[src/rtl/powlib_busarb.sv]
// powlib_busarb -- round-robin write-bus arbiter with a registered output stage.
//
// B_WRS requesters present {address, packed beat} with a valid bit. One
// requester at a time holds the grant g; only that requester sees ready.
// An accepted beat is registered and presented downstream one cycle later,
// tagged with the index of the requester that sourced it.
//
// Handshake (every port): a beat moves on a rising clk edge exactly when the
// port's valid and ready are both high. Valid may rise at any time; once a
// beat is presented on rdaddr/rddata/rdsel it holds until rdrdy takes it.
//
// Optional feature: define POWLIB_BUSARB_BURST_EN to hold a grant across up
// to B_BURST accepted beats (or until the holder drops valid). Without it
// every accepted beat releases the grant, and no beat counter exists.
//
// Ports:
//   clk          rising-edge clock
//   rst          synchronous active-high reset
//   wraddrs      requester addresses, slice i = [B_AW*i +: B_AW]
//   wrdatas      requester packed beats, slice i = [B_DW*i +: B_DW]
//   wrvlds       per-requester valid
//   wrrdys       per-requester ready (one-hot or zero)
//   rdaddr       arbitrated address
//   rddata       arbitrated packed beat
//   rdvld        arbitrated valid
//   rdrdy        downstream ready
//   rdsel        index of the requester that sourced rdaddr/rddata
//   dbg_state_o  FSM state, 0 = IDLE, 1 = BUSY
module powlib_busarb #(
  parameter int B_WRS   = 2,
  parameter int B_AW    = 32,
  parameter int B_DW    = 68,
  parameter int B_BURST = 4,
  parameter int SELW    = 1
) (
  input  logic                   clk,
  input  logic                   rst,
  input  logic [B_AW*B_WRS-1:0]  wraddrs,
  input  logic [B_DW*B_WRS-1:0]  wrdatas,
  input  logic [B_WRS-1:0]       wrvlds,
  output logic [B_WRS-1:0]       wrrdys,
  output logic [B_AW-1:0]        rdaddr,
  output logic [B_DW-1:0]        rddata,
  output logic                   rdvld,
  input  logic                   rdrdy,
  output logic [SELW-1:0]        rdsel,
  output logic                   dbg_state_o
);

  typedef enum logic {
    IDLE = 1'b0,
    BUSY = 1'b1
  } state_t;

  state_t              state_q, state_d;
  logic [SELW-1:0]     p_q, p_d;
  logic [SELW-1:0]     g_q, g_d;
  logic                rdvld_q, rdvld_d;
  logic [B_AW-1:0]     rdaddr_q, rdaddr_d;
  logic [B_DW-1:0]     rddata_q, rddata_d;
  logic [SELW-1:0]     rdsel_q, rdsel_d;

  // Per-requester views of the flattened input buses.
  logic [B_AW-1:0]     addr_a [B_WRS];
  logic [B_DW-1:0]     data_a [B_WRS];

  for (genvar i = 0; i < B_WRS; i++) begin : g_slice
    assign addr_a[i] = wraddrs[B_AW*i +: B_AW];
    assign data_a[i] = wrdatas[B_DW*i +: B_DW];
  end

  logic [SELW-1:0]     g_inc;
  logic                slot_free;
  logic                accept;
  logic                last_beat;
  logic                new_grant;

  assign g_inc     = (g_q == SELW'(B_WRS - 1)) ? '0 : g_q + 1'b1;
  assign slot_free = !rdvld_q || rdrdy;
  assign accept    = (state_q == BUSY) && slot_free && wrvlds[g_q];

  // Round-robin search. In IDLE it starts at p; in BUSY the result is only
  // used on release, where the search starts at the post-release pointer.
  logic [SELW-1:0]     start;
  logic [2*B_WRS-1:0]  rot;
  logic [2*B_WRS-1:0]  probe;
  logic [SELW:0]       sum;
  logic                found;
  logic [SELW-1:0]     win;

  assign start = (state_q == IDLE) ? p_q : g_inc;

  always_comb begin
    rot   = {wrvlds, wrvlds} >> start;
    probe = '0;
    sum   = '0;
    found = 1'b0;
    win   = '0;
    for (int i = 0; i < B_WRS; i++) begin
      probe = rot >> i;
      if (!found && probe[0]) begin
        found = 1'b1;
        sum   = {1'b0, start} + (SELW+1)'(i);
        if (sum >= (SELW+1)'(B_WRS)) begin
          sum = sum - (SELW+1)'(B_WRS);
        end
        win = sum[SELW-1:0];
      end
    end
  end

`ifdef POWLIB_BUSARB_BURST_EN
  localparam int CNTW = (B_BURST > 1) ? $clog2(B_BURST) : 1;

  logic [CNTW-1:0] cnt_q, cnt_d;

  // The beat being accepted now is the last one the grant is allowed.
  assign last_beat = (cnt_q == CNTW'(B_BURST - 1));

  always_comb begin
    cnt_d = cnt_q;
    if (new_grant) begin
      cnt_d = '0;
    end else if (accept) begin
      cnt_d = cnt_q + 1'b1;
    end
  end

  always_ff @(posedge clk) begin
    if (rst) begin
      cnt_q <= '0;
    end else begin
      cnt_q <= cnt_d;
    end
  end
`else
  assign last_beat = 1'b1;
`endif

  // Grant FSM.
  always_comb begin
    state_d   = state_q;
    g_d       = g_q;
    p_d       = p_q;
    new_grant = 1'b0;
    case (state_q)
      IDLE: begin
        if (found) begin
          g_d       = win;
          state_d   = BUSY;
          new_grant = 1'b1;
        end
      end
      BUSY: begin
        if (!wrvlds[g_q] || (accept && last_beat)) begin
          // Release; the search already ran from g+1 over this cycle's
          // valids, so a sole active requester is re-granted without a gap.
          p_d = g_inc;
          if (found) begin
            g_d       = win;
            new_grant = 1'b1;
          end else begin
            state_d = IDLE;
          end
        end
      end
      default: state_d = IDLE;
    endcase
  end

  // Output register: load on accept, drop valid once taken, else hold.
  always_comb begin
    rdvld_d  = rdvld_q;
    rdaddr_d = rdaddr_q;
    rddata_d = rddata_q;
    rdsel_d  = rdsel_q;
    if (accept) begin
      rdvld_d  = 1'b1;
      rdaddr_d = addr_a[g_q];
      rddata_d = data_a[g_q];
      rdsel_d  = g_q;
    end else if (rdrdy) begin
      rdvld_d = 1'b0;
    end
  end

  always_ff @(posedge clk) begin
    if (rst) begin
      state_q  <= IDLE;
      p_q      <= '0;
      g_q      <= '0;
      rdvld_q  <= 1'b0;
      rdaddr_q <= '0;
      rddata_q <= '0;
      rdsel_q  <= '0;
    end else begin
      state_q  <= state_d;
      p_q      <= p_d;
      g_q      <= g_d;
      rdvld_q  <= rdvld_d;
      rdaddr_q <= rdaddr_d;
      rddata_q <= rddata_d;
      rdsel_q  <= rdsel_d;
    end
  end

  // Ready is a function of registered state and rdrdy only.
  always_comb begin
    wrrdys = '0;
    if (state_q == BUSY && slot_free) begin
      wrrdys = B_WRS'(1) << g_q;
    end
  end

  assign rdaddr      = rdaddr_q;
  assign rddata      = rddata_q;
  assign rdvld       = rdvld_q;
  assign rdsel       = rdsel_q;
  assign dbg_state_o = (state_q == BUSY);

endmodule

[config.mk]
export PLATFORM = asap7
export DESIGN_NAME = powlib_busarb
export DESIGN_NICKNAME = d
export VERILOG_FILES = /design/src/rtl/powlib_busarb.sv
export SDC_FILE = /design/constraint.sdc
export NUM_CORES = 1
export LEC_CHECK = 0
export BUFFER_PORTS_ARGS = -buffer_cell BUFx2_ASAP7_75t_R
export CELL_PAD_IN_SITES_DETAIL_PLACEMENT = 1
export CELL_PAD_IN_SITES_GLOBAL_PLACEMENT = 1
export CORE_MARGIN = 1.2
export CORE_UTILIZATION = 24
export CORNER = BC
export DETAILED_ROUTE_END_ITERATION = 16
export MAX_ROUTING_LAYER = M5
export PLACE_DENSITY = 0.7
export SKIP_CTS_REPAIR_TIMING = 1
export SLEW_MARGIN = 0
export SYNTH_ARGS = -nofsm -noshare
export SYNTH_HDL_FRONTEND = slang
export SYNTH_SLANG_ARGS = --single-unit
[constraint.sdc]
# times in ps, capacitances in fF
create_clock -name clk -period 280 [get_ports clk]
set_input_delay 56 -clock clk [delete_from_list [all_inputs] [get_ports clk]]
set_output_delay 56 -clock clk [all_outputs]
set_load 2 [all_outputs]
==> results of run 1 <==
## metrics by stage
stage / hold slack [ps] / setup slack (ps) / area [µm²] / total power [µW]
after global placement: 40.5 / 47.0 / 104 / 1140
after global routing: 15.8 / 12.3 / 106 / 1550
after floorplan: 39.0 / 97.9 / 81.5 / 1010
after CTS: 14.7 / 9.74 / 106 / 1510
after detailed placement: 40.3 / 45.5 / 104 / 1140
final: 17.9 / 24.2 / 106 / 1490
## flip-flops by register name, indices dropped and copies added (netlist names)
| signal | count |
|---|---|
| p_q | 1 |
| rdaddr | 32 |
| rdsel | 1 |
| dbg_state_o | 1 |
| rddata | 68 |
| rdvld | 1 |
| g_q | 1 |
## power by group
group | switching (µW) | leakage (µW) | internal, µW
Clock | 209 | 0.00178 | 172
Combinational | 209 | 0.0486 | 266
Sequential | 13.2 | 0.0171 | 625
Total | 431 | 0.0675 | 1060
## kinds of logic (layout without fill, tap and decap cells)
group / after synthesis / count (layout) / share of synthesized area
buf+inv: 174 / 446 / 0.130
simple gates: 113 / 113 / 0.122
compound gates: 311 / 311 / 0.373
flops: 105 / 105 / 0.375
## cell type report
| type | count | share of cell area |
|---|---|---|
| Tap cell | 134 | 0.0368 |
| Inverter | 106 | 0.0441 |
| Clock inverter | 3 | 0.00316 |
| Timing Repair Buffer | 324 | 0.229 |
| Sequential cell | 105 | 0.289 |
| Multi-Input combinational cell | 424 | 0.381 |
| Clock buffer | 13 | 0.0168 |
## Yosys cell counts
master and number:
AOI211x1 1, BUFx6f 7, BUFx2 40, INVx1 105, OR2x2 1, NAND2x1 3
AND3x1 1, OA211x2 101, BUFx12f 1, AND2x2 103, DFFHQNx1 105, AND2x4 1
NOR2x1 4, INVx2 1, AO33x2 1, AOI21x1 3, BUFx3 20, AO21x1 205
## final timing paths
check / from / end / slack (ps) / depth (start not counted)
worst max-delay path: g_q / wrrdys[1] / 24 / 4
worst min-delay path: rst / rdsel / 18 / 2
worst max register to register: g_q / rdaddr[27] / 50 / 5
worst min register to register: p_q / p_q / 42 / 1
## per-layer routing
layer / part of all wire / global-route usage / routed length [µm] / vias to the layer above
M5: 0.078 / 0.0314 / 195 / 0
M2: 0.39 / 0.144 / 963 / 3663
M3: 0.44 / 0.133 / 1100 / 445
M6: 0 / - / 0 / 0
M1: - / - / - / 2889
M4: 0.096 / 0.0312 / 239 / 195
M7: 0 / - / 0 / -
## cells in the final DEF (no fill, tap or decap), types with 2 or more instances in the layout
master / count
BUFx6f: 8
NAND2x1: 2
INVx1: 103
AND2x2: 103
DFFHQNx1: 104
AOI21x1: 3
INVx2: 3
INVx6: 2
AO21x1: 204
BUFx2: 310
OA211x2: 101
BUFx3: 7
BUFx4: 9
NOR2x1: 4
==> results.cfg, run 1 <==
[status]
status = complete, no violations

[detailed_routing]
drc_errors = 0
firstDrtPassIters = 4
postRouteAntennaNets = 0
drt_iter0_markers = 149
vias = 7192
wirelength_um = 2500
via_per_inst = 6.49
avgRoutedWirePerCell_um = 2.25

[cells_and_area]
antenna_cells = 0
drive_gt1_frac = 0.567
nets = 1175
regArea_um2 = 30.6
final_core_util = 0.319
fillCellCount = 2038
multi_input_area_um2 = 40.4
finalNonFillerCells = 1109
synthToLayoutAreaGrowth_pct = 30.0

[yosys]
yosys.area.top_type = DFFHQNx1
synthesis.area_um2 = 81.5
synth-seq-area-share = 0.375
ys_ff_latch = 105
avgSynthCellArea_um2 = 0.116
netlist_instances = 703
synth_area_leaders = DFFHQNx1 38%, AO21x1 22%, OA211x2 14%
syn_nets = 908
synth.distinct_cells = 18
synth_top_area_frac = 0.375
synth_warnings = 1

[critical_path]
crit_type = register to output port
path_cells = BUFx3 > NOR2x1 > AND2x2 > BUFx2
max_stage_delay_ps = 50
critPathLaunchType = register
path_buf_inv = 2
cpLargestDelayFamily = flip-flops
crit_slowest_cell = DFFHQNx2
worstSetupEndpointType = output port
crit_required_ps = 224
worstPathMaxFanout = 49
cp_data_arrival_time_ps = 200

[global_routing]
grt_max_degree = 103
track_usage = 0.0899
grt_overflow_total = 0
grt_pass1_vias = 7282
grt_pass1_wl_um = 3850

[clocking]
cts_tree = done
htree_levels = 3
path_clk_slew_ps = 26
cts_num_sinks = 105
root_buffer = BUFx4
cts_inserted_buffers = 9
clkLatencyLatePin_ps = 52
clock_path_buffers = 2

[floorplanning]
dieHeight_um = 20.8
die_area_um2 = 434
start_util = 0.246
ios = 310
fp.coreArea_um2 = 332
fp-row-count = 67
die_w_um = 20.8

[place]
hpwlAfterDp_um = 1910
place.port_buffers = 309
place_congestion = 0.571
placed_cells = 1093

[timing]
hold_violations = 0
drv_slew = 0
slew_headroom = 0.575
setup_tns_ps = 0
fin_skew_ps = 4.95
fin_crit_ps = 256
setup_viol = 0
max_slew.worst_pin.slew_ps = 136
final.period_utilization = 0.914
rsz0062_at_grt = false
fmax_ghz = 3.91

[pwr]
ir_drop_mv = 2.66
cellLeakagePower_uw = 0.0675
power.density_nw_per_um2 = 14100

[run]
drv_cap = 0

[min_path]
hp-class = input port to register
Note: power is estimated with default switching activity, not from simulation.
==> inputs of run 2 (changes only) <==
- CELL_PAD_IN_SITES_GLOBAL_PLACEMENT: 1 -> 2
- PLACE_DENSITY: 0.7 -> 0.82
==> results.cfg, run 2 (synthesis results as in run 1) <==
[status]
status = complete, no violations

[clocking]
cts_inserted_buffers = 9
cts_num_sinks = 105
root_buffer = BUFx4
clock_path_buffers = 2
htree_levels = 3
cts_tree = done
path_clk_slew_ps = 28
clkLatencyLatePin_ps = 53

[cells_and_area]
final_core_util = 0.320
fillCellCount = 2039
largest_register_ffs = 68
synthToLayoutAreaGrowth_pct = 30.3
multi_input_area_um2 = 40.4
final_cell_mix = 310 x BUFx2, 204 x AO21x1, 104 x DFFHQNx1
regArea_um2 = 30.6
antenna_cells = 0
nets = 1171
drive_gt1_frac = 0.565
fin_area_um2 = 106
final_common_cell = BUFx2

[floorplanning]
die_w_um = 20.8
dieHeight_um = 20.8
ios = 310
fp-row-count = 67
fp.coreArea_um2 = 332
die_area_um2 = 434
start_util = 0.246

[critical_path]
crit_path_end = wrrdys[1]
crit_type = register to output port
rr_worst_depth = 5
max_stage_delay_ps = 50
worstSetupEndpointType = output port
crit_slowest_cell = DFFHQNx2
crit_path_start = g_q
worstPathMaxFanout = 50
cp_data_arrival_time_ps = 201
critPathLaunchType = register
regToRegEndpoint = rddata[0]
path_cells = BUFx3 > NOR2x1 > AND2x2 > BUFx2
rrSetupSlack_ps = 43
crit_required_ps = 224
r2r-start = g_q

[pwr]
power.density_nw_per_um2 = 14100
cellLeakagePower_uw = 0.0675
fin_total_pwr_uw = 1500
ir_drop_mv = 3.40

[min_path]
min_path_cells = 2
hold_start = rst
hp-class = input port to register

[place]
hpwlAfterDp_um = 1890
place_area_um2 = 104
place.port_buffers = 309
place_congestion = 0.582

[global_routing]
grt_max_degree = 105
track_usage = 0.0880
grt_pass1_wl_um = 3770
grt_pass1_vias = 7203
grt_overflow_total = 0

[timing]
slew_headroom = 0.0612
fin_crit_ps = 257
final.period_utilization = 0.917
setup_viol = 0
rsz0062_at_grt = false
fmax_ghz = 3.90
hold_slack_ps = 19.6
max_slew.worst_pin.slew_ps = 300
fin_skew_ps = 5.66
setup_tns_ps = 0
drv_slew = 0
hold_violations = 0

[detailed_routing]
via_per_inst = 6.41
drc_errors = 0
wirelength_um = 2480
firstDrtPassIters = 3
postRouteAntennaNets = 0
vias = 7085
avgRoutedWirePerCell_um = 2.24
drt_iter0_markers = 171

[run]
drv_cap = 0
## run 2: critical path, delay by kind of cell, from the launching register on
family | cells | cell delay (ps)
buf+inv | 2 | 52
flops | 1 | 50
simple gates | 2 | 44
## run 2: layout make-up
cell class / count / area share
Multi-Input combinational cell: 424 / 0.380
Sequential cell: 105 / 0.288
Timing Repair Buffer: 320 / 0.227
Inverter: 106 / 0.0440
Tap cell: 134 / 0.0368
Clock buffer: 12 / 0.0156
Clock inverter: 4 / 0.00823
## run 2: metal layers
layer | wire, µm | GRT usage | vias up
M6 | 0 | - | 0
M2 | 942 | 0.137 | 3589
M4 | 223 | 0.0283 | 203
M7 | 0 | - | -
M1 | - | - | 2881
M5 | 207 | 0.0346 | 0
M3 | 1100 | 0.133 | 412
## run 2: report_power, final
| group | switching [µW] | leakage, µW | internal, µW |
|---|---|---|---|
| Sequential | 13.2 | 0.0171 | 625 |
| Combinational | 208 | 0.0486 | 268 |
| Clock | 215 | 0.00180 | 168 |
## run 2: worst min-delay path by stage
stage | to | slack (ps)
detailed placement | p_q | 40
CTS | rdsel | 17
global route | rdsel | 17
finish | rdsel | 20
floorplan | p_q | 39
global placement | p_q | 40
## run 2: stage by stage
stage	worst slack, ps	instances
3_3_place_gp	44.2	1089
4_1_cts	14.6	1105
5_1_grt	7.55	1105
3_5_place_dp	42.4	1089
6_report	23.3	1105
2_1_floorplan	97.9	703
==> inputs of run 3 (changes only) <==
==> constraint.sdc (replaced) <==
# times in ps, capacitances in fF
create_clock -name clk -period 280 [get_ports clk]
set_input_delay 14 -clock clk [delete_from_list [all_inputs] [get_ports clk]]
set_output_delay 14 -clock clk [all_outputs]
set_load 2 [all_outputs]
==> results.cfg, run 3 (synthesis results as in run 1) <==
[detailed_routing]
avgRoutedWirePerCell_um = 2.25
vias = 7695
via_per_inst = 6.35
drc_errors = 0
postRouteAntennaNets = 0
drt_iter0_markers = 128
firstDrtPassIters = 3
wirelength_um = 2720

[timing]
rsz0062_at_grt = false
setup_tns_ps = 0
fmax_ghz = 3.93
fin_crit_ps = 254
fin_skew_ps = 4.60
hold_violations = 0
max_slew.worst_pin.slew_ps = 209
final.period_utilization = 0.909
worst_slack_ps = 25.6
drv_slew = 0
slew_headroom = 0.348
setup_viol = 0

[critical_path]
critPathLaunchType = register
worstSetupEndpointType = register
worstPathMaxFanout = 89
max_stage_delay_ps = 45
crit_required_ps = 330
path_cells = OR2x2 > AND2x4 > BUFx6f > AO21x1 > OA211x2
cp_data_arrival_time_ps = 304
crit_type = register to register
rr_worst_depth = 5
crit_slowest_cell = DFFHQNx1

[floorplanning]
die_w_um = 20.8
die_area_um2 = 434
start_util = 0.246
dieHeight_um = 20.8
fp-row-count = 67
fp.coreArea_um2 = 332
ios = 310

[global_routing]
grt-busiest-layer = M2
grt.m3_usage = 0.133
grt_pass1_vias = 7054
grt_pass1_wl_um = 3850
track_usage = 0.0907
grt_util_m2 = 0.147
grt_max_degree = 103
grt_overflow_total = 0
grt_util_m4 = 0.0298

[place]
place_area_um2 = 103
dp_worst_setup_slack_ps = 61.9
placed_cells = 1088
place.port_buffers = 309
place_congestion = 0.572
hpwlAfterDp_um = 1910

[cells_and_area]
nets = 1278
regArea_um2 = 30.6
antenna_cells = 0
drive_gt1_frac = 0.608
final_common_cell = BUFx2
final_cell_mix = 418 x BUFx2, 204 x AO21x1, 104 x DFFHQNx1
largest_register_ffs = 68
fin_area_um2 = 114
multi_input_area_um2 = 40.4
synthToLayoutAreaGrowth_pct = 39.3
fillCellCount = 2116
finalNonFillerCells = 1211

[clocking]
clock_path_buffers = 2
cts_tree = done
clkLatencyLatePin_ps = 51
htree_levels = 3
path_clk_slew_ps = 26
root_buffer = BUFx4
cts_inserted_buffers = 9
cts_num_sinks = 105

[min_path]
min_path_cells = 4
hp-class = input port to register

[pwr]
power.density_nw_per_um2 = 13900
cellLeakagePower_uw = 0.0720
ir_drop_mv = 3.10
fin_total_pwr_uw = 1580

[status]
status = complete, no violations

[run]
drv_cap = 0
-- run 3: cell count changes in the layout (fill, tap and decap cells not counted) --
cell          delta
BUFx12           +1
CKINVDCx5p33     -2
INVx6            -2
BUFx2          +108
INVx5            +1
-- run 3: layout make-up --
type                    instances  share of cell area
multi-input cells             424               0.356
repair buffers                427               0.278
flip-flops and latches        105               0.270
inverters                     106              0.0412
well taps                     134              0.0344
clock buffers                  14              0.0205
clock inverters                 1            0.000898
-- run 3: layer usage --
metal | vias to the layer above | wire [µm]
M1 | 3094 | -
M5 | 0 | 218
M3 | 440 | 1230
M2 | 3956 | 1040
M6 | 0 | 0
M4 | 205 | 236
M7 | - | 0
-- run 3: power by group --
group	total [µW]	internal (µW)	leakage, µW	switching (µW)
clock network	430	228	0.00218	202
logic	508	288	0.0527	220
registers	638	625	0.0171	13.3
-- run 3: worst max-delay path: cells and delay by family, from the launching register on --
family	cells	cell delay, ps
AOI/OAI and AO/OA	2	67
and+or+nand+nor	2	48
buffers and inverters	1	28
DFF	1	45
-- run 3: stage by stage --
stage | hold slack (ps) | utilization
after global placement | 31.6 | 0.311
after CTS | -25.5 | 0.318
final | 3.21 | 0.342
after floorplan | 17.2 | -
after detailed placement | 31.7 | 0.311
after global routing | 0.108 | 0.342
-- run 3: final timing paths --
check | start | to | slack, ps
setup / recovery | rdvld | rddata[12] | 26
hold / removal | wrdatas[27] | rddata[27] | 3
setup reg to reg | rdvld | rddata[12] | 26
hold reg to reg | p_q | p_q | 42
